--- config.mk ---
export PLATFORM = ihp-sg13g2
export DESIGN_NAME = wavegen_dds
export DESIGN_NICKNAME = d
export VERILOG_FILES = /design/src/rtl/wavegen_dds.sv
export SDC_FILE = /design/constraint.sdc
export NUM_CORES = 1
export LEC_CHECK = 0
export ABC_AREA = 1
export BUFFER_PORTS_ARGS = -buffer_cell sg13g2_buf_2
export CELL_PAD_IN_SITES_DETAIL_PLACEMENT = 1
export CELL_PAD_IN_SITES_GLOBAL_PLACEMENT = 1
export CORE_ASPECT_RATIO = 0.5
export CORE_MARGIN = 20
export CORE_UTILIZATION = 35
export CTS_CLUSTER_SIZE = 6
export DETAILED_ROUTE_END_ITERATION = 16
export PLACE_DENSITY = 0.77
export SLEW_MARGIN = 10
export SYNTH_ARGS = -nofsm -noshare
export SYNTH_HDL_FRONTEND = slang
export SYNTH_SLANG_ARGS = --single-unit
--- constraint.sdc ---
create_clock -name clk -period 2.42 [get_ports clk]
set_input_delay 0.242 -clock clk [delete_from_list [all_inputs] [get_ports clk]]
set_output_delay 0.242 -clock clk [all_outputs]
set_load 0.01 [all_outputs]
--- src/rtl/wavegen_dds.sv ---
// Direct-digital-synthesis waveform generator with six modes, amplitude scaling and PWM duty.
// A requested function change waits for the next phase wrap, so no output period is ever torn.
module wavegen_dds #(
    parameter int DATA_W  = 8,
    parameter int PHASE_W = 16
) (
    input  logic               clk,
    input  logic               rst,
    input  logic               en,
    input  logic [PHASE_W-1:0] fcw,
    input  logic [2:0]         func,
    input  logic               func_load,
    input  logic [DATA_W-1:0]  duty,
    input  logic [DATA_W-1:0]  amp,
    output logic [DATA_W-1:0]  wave_out,
    output logic               wave_valid,
    output logic               wrap,
    output logic               switch_pending
);
    localparam logic [2:0] FUNC_SAW   = 3'b000;
    localparam logic [2:0] FUNC_RSAW  = 3'b001;
    localparam logic [2:0] FUNC_TRI   = 3'b010;
    localparam logic [2:0] FUNC_PWM   = 3'b011;
    localparam logic [2:0] FUNC_PARAB = 3'b100;
    localparam logic [2:0] FUNC_NOISE = 3'b101;

    localparam logic [DATA_W-1:0] MAX       = '1;
    localparam logic [15:0]       LFSR_SEED = 16'hACE1;
    localparam logic [15:0]       LFSR_TAPS = 16'hB400;

    logic [PHASE_W-1:0]  phase;
    logic [PHASE_W:0]    sum;
    logic                carry;
    logic [15:0]         lfsr;
    logic [15:0]         lfsr_next;
    logic [2:0]          active_func;
    logic [2:0]          pending_func;
    logic                take_switch;
    logic [DATA_W-1:0]   p;
    logic [DATA_W-1:0]   q;
    logic [2*DATA_W-1:0] prod;
    logic [2*DATA_W-1:0] prod_shr;
    logic [DATA_W-1:0]   parab;
    logic [DATA_W-1:0]   raw_next;
    logic [DATA_W-1:0]   raw1;
    logic                valid1;
    logic [DATA_W:0]     amp_p1;
    logic [2*DATA_W:0]   scaled;
    logic [DATA_W-1:0]   scaled_top;

    assign sum   = {1'b0, phase} + {1'b0, fcw};
    assign carry = sum[PHASE_W];

    // Galois form shifting right; taps x^16+x^14+x^13+x^11+1
    assign lfsr_next = {1'b0, lfsr[15:1]} ^ (lfsr[0] ? LFSR_TAPS : 16'h0000);

    // A load coinciding with the wrap bypasses pending_func and applies at once
    assign take_switch = en & carry & (func_load | switch_pending);

    assign p        = phase[PHASE_W-1 -: DATA_W];
    assign q        = {p[DATA_W-2:0], 1'b0};
    assign prod     = (2*DATA_W)'(q) * (2*DATA_W)'(MAX - q);
    assign prod_shr = prod >> (DATA_W - 2);
    assign parab    = (|prod_shr[2*DATA_W-1:DATA_W]) ? MAX : prod_shr[DATA_W-1:0];

    always_comb begin
        raw_next = '0;
        case (active_func)
            FUNC_SAW:   raw_next = p;
            FUNC_RSAW:  raw_next = MAX - p;
            FUNC_TRI:   raw_next = p[DATA_W-1] ? (MAX - q) : q;
            FUNC_PWM:   raw_next = (p < duty) ? MAX : '0;
            FUNC_PARAB: raw_next = parab;
            FUNC_NOISE: raw_next = lfsr[DATA_W-1:0];
            default:    raw_next = '0;
        endcase
    end

    // amp+1 keeps full-scale amp an exact pass-through
    assign amp_p1     = {1'b0, amp} + (DATA_W+1)'(1);
    assign scaled     = (2*DATA_W+1)'(raw1) * (2*DATA_W+1)'(amp_p1);
    assign scaled_top = DATA_W'(scaled >> DATA_W);

    always_ff @(posedge clk) begin
        if (rst) begin
            phase          <= '0;
            lfsr           <= LFSR_SEED;
            active_func    <= FUNC_SAW;
            pending_func   <= FUNC_SAW;
            switch_pending <= 1'b0;
            wrap           <= 1'b0;
            raw1           <= '0;
            valid1         <= 1'b0;
            wave_out       <= '0;
            wave_valid     <= 1'b0;
        end else begin
            wrap   <= en & carry;
            valid1 <= en;
            if (en) begin
                phase <= sum[PHASE_W-1:0];
                lfsr  <= lfsr_next;
                raw1  <= raw_next;
            end
            if (take_switch)
                active_func <= func_load ? func : pending_func;
            if (func_load)
                pending_func <= func;
            if (en & carry)
                switch_pending <= 1'b0;
            else if (func_load)
                switch_pending <= 1'b1;
            wave_valid <= valid1;
            if (valid1)
                wave_out <= scaled_top;
        end
    end
endmodule

# Yosys cells after proc, flatten, opt, wreduce, memory -nomap -nowiden

Cells that the tools add are included.

Output and inout bits: 11
Word-level logic and storage cells: 36
Bits of input ports: 39
Register bits: 58

Reductions and logical operators: 3
Bitwise logic cells: 4
Multiplexer cells: 6
Eq/ne operators: 5
$lt $le $gt $ge: 1
Add/sub/neg operators: 5
Multiply operators: 2

Operators by type and width:

| operator                                                               | count |
|---|---|
| 8-bit one-hot mux with 6 select lines                                  | 1 |
| 8-bit 2-to-1 mux                                                       | 3 |
| 16-bit by 16-bit adder with 17-bit output                              | 1 |
| 7-bit by 16-bit multiplier with 15-bit output                          | 1 |
| 8-bit by 9-bit multiplier with 16-bit output                           | 1 |
| 16-bit 2-to-1 mux                                                      | 1 |
| 8-bit subtractor (first input constant)                                | 2 |
| 15-bit by 16-bit XOR with 16-bit output                                | 1 |
| 8-bit by 1-bit adder with 9-bit output (second input constant)         | 1 |
| 8-bit by 8-bit subtractor with 9-bit output (first input constant)     | 1 |
| 8-bit less-than comparator                                             | 1 |
| 3-bit by 2-bit equality test with 1-bit output (second input constant) | 2 |
| 3-bit equality test (second input constant)                            | 2 |
| 2-bit OR reduction                                                     | 2 |
| 3-bit by 1-bit equality test with 1-bit output (second input constant) | 1 |
| 3-bit logical NOT                                                      | 1 |
| 3-bit 2-to-1 mux                                                       | 1 |
| 1-bit AND                                                              | 2 |
| 1-bit bitwise OR                                                       | 1 |

# Depth between registers and ports, before layout

Gate-level depths: netlist of run 1.

Word-level depth: 5
Gate-level depth with buffers: 35
Depth with buffers taken out: 34

# Least setup slack after synthesis of run 1

OpenSTA, ideal clock, no wires.

Kind: input port to flip-flop
Start: in amp[0]
End: reg wave_out[6]
Buffers on the path: 1
Library setup time: 0.123 ns
Data arrival time: 2.447 ns
Stages on the path: 25
Slack: -0.150 ns
Cells stage by stage: buf_16 nand2_2 nor2_2 nand3_1 nand2b_2 nand2_2 nor2_1 xor2_1 xnor2_1 o21ai_1 xnor2_1 xnor2_1 xnor2_1 xor2_1 nand2_2 nand2_2 nand2_2 nand2_2 nand2_2 nand3_1 nand3_1 nand2_2 nand3_1 nand2_1 a21oi_2

Longest elaborated chain between the ends: 2

RTL lines:

| what                                         | line | RTL |
|---|---|---|
| from (decl)                                  | 14   | `input logic [DATA_W-1:0] amp,` |
| 8-bit by 1-bit adder with 9-bit output       | 80   | `assign amp_p1 = {1'b0, amp} + (DATA_W+1)'(1);` |
| 8-bit by 9-bit multiplier with 16-bit output | 81   | `assign scaled = (2*DATA_W+1)'(raw1) * (2*DATA_W+1)'(amp_p1);` |
| to (signal assigned)                         | 114  | `wave_out <= scaled_top;` |
| to (decl)                                    | 15   | `output logic [DATA_W-1:0] wave_out,` |

No other way between the ends.
A chain may end at the register's enable or synchronous reset.

# Worst setup path after layout of run 1

Start: reg raw1[6]
End: reg wave_out[6]

Longest elaborated chain between the ends: 1

RTL lines:

| what                                         | line | RTL |
|---|---|---|
| from (decl)                                  | 45   | `logic [DATA_W-1:0] raw1;` |
| from (signal assigned)                       | 102  | `raw1 <= raw_next;` |
| 8-bit by 9-bit multiplier with 16-bit output | 81   |  |

No other way between the ends.

==> key figures, run 1 <==
CTS
  • Root buf cell: buf_8
  • # clock sinks: between 50 and 60
  • CTS Buf Count: 17
  • H-tree levels: 4
  • Clk buf depth: 2
  • Worst-Skew Late Latency: ~0.30 ns
  • TritonCTS clock tree: built
  • CTS Hold Buffers Added: 0
  • Clock slew at reported path FFs: 0.03 ns

Worst setup path
  • Slowest library cell on the worst path: xor2_1
  • Slowest stage delay, CP: 0.23 ns
  • Crit end category: flip-flop
  • Data arrival, critical path: around 3.3 ns
  • Top cell family by delay on the critical path: simple AND/OR/NAND/NOR gates
  • Flop2flop setup slack: -0.71 ns
  • Crit path kind: reg2reg
  • Worst reg2reg path startpoint: raw1[6]$_SDFFE_PP0P_
  • Startpoint Class: flip-flop
  • Reg2Reg Depth: 25
  • Most frequent CP cell: nand2_2
  • Reg-to-Reg End: wave_out[6]$_SDFFE_PP0P_
  • CP Data Required Time: 2.60 ns
  • Crit path buf inv count: 4
  • CP max FO: 3

Synthesis
  • Largest family of logic cells by synthesized area: simple AND/OR/NAND/NOR gates
  • Register area share after synthesis: 23.3%
  • Synth Register Bits: a little under 60
  • Largest cells by area after synthesis: dfrbpq_1, nand2_1, xnor2_1, nor2_1, a21oi_1
  • Mux share of post-synthesis cell area: 0%
  • Post-synthesis simple-gate area fraction: between 30 and 40%
  • Top cell type's share of synthesized area: between 20% and 30%
  • Cells after Synth: between 1000 and 1500
  • Post-synthesis xor/xnor area fraction: about 16%
  • Syn Area/Cell: between 10 and 15 µm²
  • Synth Cell Area: about 12000 µm²
  • Main flop type after synthesis: dfrbpq_1
  • Cell variety after synth: 33
  • Compound-Gate Fraction of Synth Area: between 15 and 20%
  • Cell taking the most area after synthesis: dfrbpq_1
  • Ys Warns: 1

GRT
  • Grt ovf: 0
  • Initial antenna violation count: 0
  • First-pass GRT wire length: approximately 67 mm
  • GRT Overall Usage: a little over a tenth
  • Largest net degree at the start of global routing: 17
  • Vias in the first global route: ~9400

Timing
  • Max Clock Freq: 0.319 GHz
  • Unrepaired setup endpoints after global routing: yes
  • Max-slew violations: 0
  • Pins over their fanout limit: 1
  • Final Skew: 0.00939 ns
  • Final Hold Viols: 0
  • Final period utilization: 129%
  • Worst-margin pin slew: 0.666 ns
  • Final setup margin: -0.711 ns
  • Post-layout min period: 3.13 ns
  • Worst rel slew slack: roughly 73%
  • Final setup viols: 21
  • Final hold slack: around 0.15 ns

Placement
  • Dpl ws: -0.710 ns
  • GPL Wtd Cong: between 0.4 and 0.5
  • Input/output buffers: 49
  • # placed instances: about 1500
  • Hpwl dp: between 20 and 30 mm

Routing
  • Initial DRC count: between 1000 and 1500
  • Drt drc: 0
  • Vias: ~11000
  • Routed wl Metal4: around 8 mm
  • Post-Route WL: between 50 and 60 mm
  • Metal3 routed WL: between 15 and 20 mm
  • Via/cell ratio: around 6.5
  • Wire length on Metal2: ~27 mm
  • WL per Instance: around 31 µm
  • DRT Pass-1 Iters: 5
  • Antenna Nets Post-Route: 0

Floorplanning
  • Die area: between 50000 and 60000 µm²
  • Core area: 33900 µm²
  • Initial Util: about 36%
  • Die Wd: 304 µm
  • Site Rows: 34
  • Io pins: 50
  • Die Ht: ~170 µm
  • Tapcell count: 0

Power
  • Pint: between 3 and 4 mW
  • Sw Share: between 30 and 40%
  • Worst vdd ir: between 6000 and 7000 µV
  • Sw Pwr: slightly below 2 mW
  • Cell area power density: around 300 nW/µm²
  • Leak: around 870 nW
  • Combinational fraction of design power: 46.8%
  • Sequential group share of total power: approximately a quarter
  • Power share of the clock group: 26.8%

Worst hold path
  • Hold Path End: lfsr[11]$_SDFFE_PP1P_
  • Hold path depth: 2
  • Min-delay src: en
  • Min-delay worst type: in2reg

Run status
  • Failing checks: max-fanout violations, negative setup slack
  • Status: finished, violations left

Cells and area
  • N_diodes: 0
  • Layout cell share with drive strength beyond 1: ~14%
  • Nets: 1728
  • Commonest non-fill, non-tap cell in the layout: buf_1
  • Count of non-filler cells in the finished layout: ~1700
  • Area delta synth->final: 46.3%
  • Highest-count cells in the layout ignoring fill and taps: buf_1, nand2_1, inv_1
  • Fillers: between 2000 and 3000

Job
  • Maxcap violations: 0
Yosys cell counts, drive strengths merged, types with 10 or more instances:
master,n
a21o,14
a21oi,90
a221oi,15
a22oi,10
and2,15
buf,43
dfrbpq,58
inv,111
nand2,226
nand2b,35
nand3,70
nor2,123
nor2b,35
nor3,10
o21ai,73
xnor2,80
xor2,55
registers in the layout, summed over array words and instances (netlist names):
register	count
phase	16
switch_pending	1
valid1	1
active_func	3
wrap	1
raw1	8
wave_out	8
pending_func	3
lfsr	16
wave_valid	1
worst register-to-register path, stage by stage (launching register included):
cell and delay (ns):
dfrbpq_1 0.20, inv_2 0.06, nor2_2 0.08, nand3_1 0.16, buf_1 0.12, nand3_1 0.06
buf_1 0.11, nand2_1 0.10, xnor2_1 0.14, inv_1 0.11, o21ai_1 0.17, xnor2_1 0.16
xnor2_1 0.21, xnor2_1 0.16, xor2_1 0.23, nand2_2 0.10, nand2_2 0.06, nand2_2 0.06
nand2_2 0.05, nand2_2 0.05, nand3_1 0.07, nand3_1 0.16, nand2_2 0.08, nand3_1 0.13
nand2_1 0.09, a21oi_2 0.07
stage by stage:
| stage | total power [mW] | setup TNS (ns) | instance area (µm²) | utilization [%] |
|---|---|---|---|---|
| floorplan | 2.64 | -0.523 | 12600 | - |
| global placement | 3.15 | -3.29 | 15000 | 44.4 |
| detailed placement | 3.27 | -6.87 | 15000 | 44.4 |
| CTS | 4.92 | -2.41 | 17100 | 50.5 |
| global route | 5.69 | -11.50 | 17900 | 52.7 |
| finish | 5.46 | -7.95 | 17900 | 52.7 |
power groups by stage:
| stage | combinational [mW] | sequential [mW] | clock, mW |
|---|---|---|---|
| global route | 2.74 | 1.45 | 1.50 |
| detailed placement | 1.83 | 1.44 | 0 |
| CTS | 2.07 | 1.43 | 1.41 |
| global placement | 1.71 | 1.44 | 0 |
| floorplan | 1.22 | 1.42 | 0 |
| finish | 2.55 | 1.44 | 1.46 |
logic make-up after synthesis:
kind of cell,count (synthesis)
buffers and inverters,154
xor gates and xnor gates,135
other,1
and+or+nand+nor,533
DFF,58
AOI/OAI and AO/OA,202
cell type report:
type	count	area (µm²)	area share (%)
Timing Repair Buffer	573	4540	25.4
Tie cell	58	421	2.36
Inverter	111	637	3.57
Clock inverter	6	32.7	0.183
Sequential cell	58	2850	16.0
Multi-Input combinational cell	870	8630	48.3
Clock buffer	17	749	4.20
how the worst max path moves through the flow:
stage | start | to | slack, ns | cells past startpoint
finish | raw1[6]$_SDFFE_PP0P_ | wave_out[6]$_SDFFE_PP0P_ | -0.71 | 25
global route | raw1[6]$_SDFFE_PP0P_ | wave_out[6]$_SDFFE_PP0P_ | -0.89 | 25
CTS | phase[13]$_SDFFE_PP0P_ | raw1[7]$_SDFFE_PP0P_ | -0.36 | 24
detailed placement | amp[1] | wave_out[6]$_SDFFE_PP0P_ | -0.71 | 23
global placement | amp[2] | wave_out[6]$_SDFFE_PP0P_ | -0.42 | 24
floorplan | amp[0] | wave_out[6]$_SDFFE_PP0P_ | -0.15 | 26
layer usage:
layer | global-route usage (%) | vias up | share of wire, %
Metal5 | 0 | - | 0.036
Metal4 | 1.82 | 6 | 15
Metal3 | 12.6 | 984 | 32
Metal2 | 32.3 | 5289 | 52
Metal1 | - | 4692 | -
timing repair:
| item | CTS | global route |
|---|---|---|
| endpoints found under the hold margin | 0 | 0 |
| gates resized for setup | 57 | 71 |
| setup buffers | 160 | 109 |
| pin swaps | 64 | 72 |
| endpoints found under the setup margin | 17 | 23 |
(Power assumes the default switching activity.)
==> inputs of run 2 (changes only) <==
BUFFER_PORTS_ARGS = -buffer_cell sg13g2_buf_1   (was -buffer_cell sg13g2_buf_2)
TNS_END_PERCENT = 5   (was default)
==> key figures, run 2 (synthesis gave the netlist of run 1 again) <==
Cells and area
  • N_diodes: 0 (unchanged)
  • Nets: 1604 (-7.2%)
  • Seq. cell area: 2850 µm² (-0.19%)
  • Area delta synth->final: 34.7%
  • Highest-count cells in the layout ignoring fill and taps: buf_1, nand2_1, inv_1
  • Layout cell share with drive strength beyond 1: 7.14% (-6.7 points)
  • Commonest non-fill, non-tap cell in the layout: buf_1
  • Fillers: 2751 (+1.6%)
  • Area of the multi-input gates: 8400 µm² (-2.6%)
  • Largest regs: lfsr: 16 flops, phase: 16 flops
  • Final instance area: 16400 µm² (-7.9%)

Placement
  • Hpwl dp: 26.2 mm (-1.2%)
  • Dpl ws: -0.579 ns (+0.131 ns)
  • GPL Wtd Cong: 0.473 (+2.1%)
  • Input/output buffers: 49 (unchanged)
  • DP Area: 15000 µm² (-0.41%)

Timing
  • Worst-margin pin slew: 0.548 ns (-0.119 ns)
  • Final setup margin: -0.858 ns (-0.147 ns)
  • Max Clock Freq: 0.305 GHz (-4.5%)
  • Pins over their fanout limit: 1 (unchanged)
  • Final hold slack: 0.212 ns (+0.0663 ns)
  • Final Hold Viols: 0 (unchanged)
  • Final Skew: 0.0129 ns (+0.00354 ns)
  • Post-layout min period: 3.28 ns (+0.147 ns)
  • Max-slew violations: 0 (unchanged)
  • Final setup viols: 19 (-9.5%)
  • Unrepaired setup endpoints after global routing: yes
  • Final period utilization: 135% (+6.1 points)
  • Worst rel slew slack: 78.2% (+4.7 points)
  • TNS Setup: -7.03 ns (+0.922 ns)

Worst setup path
  • Top cell family by delay on the critical path: XOR/XNOR gates
  • Startpoint Class: flip-flop
  • CP max FO: 2 (-1)
  • Data arrival, critical path: 3.41 ns (+0.10 ns)
  • Crit path buf inv count: 10 (+6)
  • Slowest library cell on the worst path: a221oi_1
  • Crit end category: flip-flop
  • CP Data Required Time: 2.55 ns (-0.05 ns)
  • Flop2flop setup slack: -0.86 ns (-0.15 ns)
  • Slowest stage delay, CP: 0.23 ns (about the same)
  • Worst reg2reg path startpoint: phase[9]$_SDFFE_PP0P_
  • Most frequent CP cell: xnor2_1
  • Reg2Reg Depth: 26 (+4.0%)
  • Start point of the critical path: phase[9]$_SDFFE_PP0P_
  • Reg-to-Reg End: raw1[4]$_SDFFE_PP0P_
  • Crit path kind: reg2reg

Worst hold path
  • Min-delay worst type: in2reg
  • Hold Path End: pending_func[0]$_SDFF_PP0_
  • Min-delay src: func[0]
  • Hold path depth: 4 (+2)

Routing
  • Post-Route WL: 41.4 mm (-21%)
  • Via/cell ratio: 5.99 (-7.6%)
  • Antenna Nets Post-Route: 0 (unchanged)
  • Vias: 9397 (-14%)
  • Initial DRC count: 833 (-23%)
  • WL per Instance: 26.4 µm (-14%)
  • DRT Pass-1 Iters: 4 (-1)
  • Drt drc: 0 (unchanged)

GRT
  • Vias in the first global route: 8712 (-7.8%)
  • Largest net degree at the start of global routing: 17 (unchanged)
  • GRT Overall Usage: 9.13% (-1.8 points)
  • Grt ovf: 0 (unchanged)
  • First-pass GRT wire length: 57.3 mm (-15%)
  • Initial antenna violation count: 0 (unchanged)

Power
  • Worst vdd ir: 7360 µV (+16%)
  • Leak: 960 nW (+11%)
  • Cell area power density: 329 nW/µm² (+7.6%)
  • Pwr Total: 5.41 mW (-0.94%)

CTS
  • CTS Buf Count: 17 (unchanged)
  • Clock slew at reported path FFs: 0.03 ns (about the same)
  • # clock sinks: 58 (unchanged)
  • TritonCTS clock tree: built
  • CTS Hold Buffers Added: 0 (unchanged)
  • H-tree levels: 4 (unchanged)
  • Root buf cell: buf_8
  • Worst-Skew Late Latency: 0.30 ns (about the same)
  • Clk buf depth: 2 (unchanged)

Floorplanning
  • Die Wd: 304 µm (unchanged)
  • Site Rows: 34 (unchanged)
  • Die Ht: 172 µm (unchanged)
  • Io pins: 50 (unchanged)
  • Initial Util: 36.0% (unchanged)
  • Die area: 52300 µm² (unchanged)
  • Core area: 33900 µm² (unchanged)
  • Tapcell count: 0 (unchanged)

Run status
  • Status: finished, violations left
  • Failing checks: max-fanout violations, negative setup slack

Job
  • Maxcap violations: 0 (unchanged)
run 2: cell count changes in the layout (fill, tap and decap cells not counted), moves of 10 or more:
| cell | change |
|---|---|
| buf_2 | -56 |
| a21oi_1 | +12 |
| a21oi_2 | -12 |
| nor2_2 | -10 |
| nand2_1 | +29 |
| buf_1 | -62 |
| nor2_1 | +10 |
| nand2_2 | -29 |
run 2: worst register-to-register path: stages, from the launching register on:
cell      delay, ns
dfrbpq_1       0.20
buf_1          0.09
inv_1          0.06
nand2_1        0.09
buf_1          0.09
xnor2_1        0.15
xnor2_1        0.17
buf_2          0.13
xnor2_1        0.19
xnor2_1        0.18
xnor2_1        0.16
xnor2_1        0.19
xnor2_1        0.17
a21oi_2        0.10
nand2b_1       0.11
buf_1          0.09
nand2_2        0.05
inv_2          0.05
nor2_2         0.05
inv_2          0.04
o21ai_1        0.08
nand2_2        0.05
buf_1          0.08
buf_1          0.08
buf_1          0.07
nand3b_1       0.16
a221oi_1       0.23
run 2: timing repair:
| action | 4_1_cts | 5_1_grt |
|---|---|---|
| setup buffers | 55 | 23 |
| pin swaps | 19 | 29 |
| setup endpoints to repair | 18 | 23 |
| gates resized for setup | 11 | 38 |
run 2: routing by layer:
metal   track usage, %  vias to the layer above  share of wire [%]  wire length (µm)
Metal1               -                     4430                  -                 -
Metal2            27.2                     4425                 56             23100
Metal3            10.9                      538                 34             13900
Metal4           0.739                        4                 11              4440
Metal5               0                        -              0.029                12
run 2: layout make-up:
class                      instances  share of cell area (%)
multi-input combinational        870                    51.1
timing repair buffer             449                    20.5
sequential                        58                    17.3
clock buffer                      17                    4.56
inverter                         111                    3.75
tie                               58                    2.56
clock inverter                     6                   0.199
run 2: how the worst max path moves through the flow:
stage / to / slack (ns) / cells past startpoint
2_1_floorplan: wave_out[6]$_SDFFE_PP0P_ / -0.15 / 26
6_report: raw1[4]$_SDFFE_PP0P_ / -0.86 / 26
4_1_cts: raw1[6]$_SDFFE_PP0P_ / -0.38 / 24
5_1_grt: raw1[4]$_SDFFE_PP0P_ / -1.02 / 26
3_3_place_gp: wave_out[6]$_SDFFE_PP0P_ / -0.41 / 30
3_5_place_dp: wave_out[6]$_SDFFE_PP0P_ / -0.58 / 32
run 2: where the power goes:
part / switching [mW] / internal, mW / total (mW)
Clock: 0.421 / 0.996 / 1.42
Combinational: 1.39 / 1.16 / 2.55
Sequential: 0.0468 / 1.39 / 1.43
run 2: stage by stage:
| step | cells | utilization, % |
|---|---|---|
| floorplan | 1140 | - |
| global placement | 1475 | 44.2 |
| detailed placement | 1475 | 44.2 |
| CTS | 1553 | 47.8 |
| global route | 1569 | 48.6 |
| finish | 1569 | 48.6 |
==> inputs of run 3 (changes only) <==
PLACE_DENSITY = 0.75   (was 0.77)
clock period = 3.63 ns   (was 2.42 ns; I/O delays follow)
==> key figures, run 3 (synthesis gave the netlist of run 1 again) <==
Cells and area
  • End-of-flow core utilization: 40.0% (-8.5 points)
  • Layout cell share with drive strength beyond 1: 3.98% (-3.2 points)
  • Highest-count cells in the layout ignoring fill and taps: nand2_1, nor2_1, inv_1
  • Largest regs: lfsr: 16 flops, phase: 16 flops
  • Nets: 1241 (-23%)
  • Commonest non-fill, non-tap cell in the layout: nand2_1
  • Count of non-filler cells in the finished layout: 1206 (-23%)
  • Area delta synth->final: 11.1%
  • Final instance area: 13600 µm² (-18%)
  • N_diodes: 0 (unchanged)

Routing
  • Via/cell ratio: 5.59 (-6.7%)
  • Antenna Nets Post-Route: 0 (unchanged)
  • DRT Pass-1 Iters: 4 (unchanged)
  • Vias: 6736 (-28%)
  • WL per Instance: 21.8 µm (-18%)
  • Post-Route WL: 26.2 mm (-37%)
  • Initial DRC count: 258 (-69%)
  • Drt drc: 0 (unchanged)

Timing
  • Final Hold Viols: 0 (unchanged)
  • Post-layout min period: 3.05 ns (-0.228 ns)
  • Final setup viols: 0 (-19)
  • Max-slew violations: 0 (unchanged)
  • Final hold slack: 0.290 ns (+0.0778 ns)
  • Worst rel slew slack: 78.0% (-0.20 points)
  • Final setup margin: 0.580 ns (+1.44 ns)
  • Pins over their fanout limit: 1 (unchanged)
  • Unrepaired setup endpoints after global routing: no
  • Worst-margin pin slew: 0.553 ns (+0.00498 ns)
  • TNS Setup: 0 ns (+7.03 ns)
  • Max Clock Freq: 0.328 GHz (+7.5%)
  • Final Skew: 0.0134 ns (+0.000443 ns)
  • Final period utilization: 84.0% (-51 points)

Worst hold path
  • Hold path depth: 2 (-2)
  • Min-delay worst type: reg2reg

CTS
  • Clk buf depth: 2 (unchanged)
  • Worst-Skew Late Latency: 0.29 ns (about the same)
  • CTS Buf Count: 17 (unchanged)
  • CTS Hold Buffers Added: 0 (unchanged)
  • Post-CTS Resized: 0 (-11)
  • H-tree levels: 4 (unchanged)
  • Clock slew at reported path FFs: 0.03 ns (about the same)
  • # clock sinks: 58 (unchanged)
  • Post-CTS Repair Setup Buffers: 0 (-100%)
  • TritonCTS clock tree: built
  • Root buf cell: buf_8

GRT
  • Grt ovf: 0 (unchanged)
  • Initial antenna violation count: 0 (unchanged)
  • First-pass GRT wire length: 42.2 mm (-26%)
  • GRT Overall Usage: 6.55% (-2.6 points)
  • Largest net degree at the start of global routing: 17 (unchanged)
  • Vias in the first global route: 7020 (-19%)

Floorplanning
  • Die Wd: 304 µm (unchanged)
  • Core area: 33900 µm² (unchanged)
  • Site Rows: 34 (unchanged)
  • Die Ht: 172 µm (unchanged)
  • Io pins: 50 (unchanged)
  • Tapcell count: 0 (unchanged)
  • Die area: 52300 µm² (unchanged)
  • Initial Util: 36.0% (unchanged)

Placement
  • DP Area: 12800 µm² (-15%)
  • Input/output buffers: 49 (unchanged)
  • # placed instances: 1183 (-20%)
  • Dpl ws: 0.309 ns (+0.888 ns)
  • GPL Wtd Cong: 0.464 (-1.9%)
  • Hpwl dp: 22.1 mm (-15%)

Worst setup path
  • CP max FO: 5 (+3)
  • Startpoint Class: flip-flop
  • CP Data Required Time: 3.79 ns (+1.24 ns)
  • Crit path kind: reg2reg
  • Data arrival, critical path: 3.21 ns (-0.20 ns)
  • Reg2Reg Depth: 24 (-7.7%)
  • Crit end category: flip-flop

Power
  • Leak: 1190 nW (+24%)
  • Pwr Total: 2.85 mW (-47%)
  • Cell area power density: 210 nW/µm² (-36%)
  • Worst vdd ir: 4570 µV (-38%)

Job
  • Maxcap violations: 0 (unchanged)

Run status
  • Failing checks: max-fanout violations
  • Status: finished, violations left
==> run 3: changes by cell type in the layout (fill, tap and decap cells not counted), sizes merged <==
cell,change
buf,-363
==> run 3: cell type report <==
| class | instances | area, µm² |
|---|---|---|
| clock inverters | 6 | 32.7 |
| tie cells | 58 | 421 |
| clock buffers | 17 | 749 |
| multi-input cells | 870 | 8280 |
| inverters | 111 | 613 |
| flip-flops and latches | 58 | 2840 |
| fillers | 2684 | 20300 |
| repair buffers | 86 | 624 |
==> run 3: final timing paths <==
check / slack [ns] / startpoint / end
min: 0.29 / lfsr[9]$_SDFFE_PP0P_ / lfsr[8]$_SDFFE_PP0P_
max reg2reg: 0.58 / phase[9]$_SDFFE_PP0P_ / raw1[6]$_SDFFE_PP0P_
min reg2reg: 0.29 / lfsr[9]$_SDFFE_PP0P_ / lfsr[8]$_SDFFE_PP0P_
max: 0.58 / phase[9]$_SDFFE_PP0P_ / raw1[6]$_SDFFE_PP0P_
==> run 3: critical path: stages (launching register included) <==
cell      delay [ns]
dfrbpq_1        0.21
buf_1           0.15
nor2_1          0.16
xor2_1          0.18
xor2_1          0.18
xor2_1          0.18
xnor2_1         0.15
xor2_1          0.17
xor2_1          0.16
xor2_1          0.16
xor2_1          0.16
xnor2_1         0.13
nand2b_1        0.10
nand2_1         0.04
inv_1           0.04
nor2_1          0.06
inv_1           0.06
o21ai_1         0.06
nand2_1         0.11
nand2_2         0.06
nand2_1         0.05
nand2_1         0.06
o21ai_1         0.06
nand2b_1        0.17
a21oi_1         0.08
==> run 3: report_power, final <==
part / total [mW] / internal [mW] / switching [mW]
combinational: 0.972 / 0.398 / 0.573
clock: 0.916 / 0.663 / 0.252
sequential: 0.958 / 0.924 / 0.0339
==> run 3: layer usage <==
layer | vias up | routed length [µm] | part of all wire (%) | GRT usage [%]
Metal5 | - | 0 | 0 | 0
Metal4 | 0 | 567 | 2.2 | 0.127
Metal3 | 101 | 10100 | 38 | 9.38
Metal2 | 2926 | 15600 | 59 | 17.8
Metal1 | 3709 | - | - | -
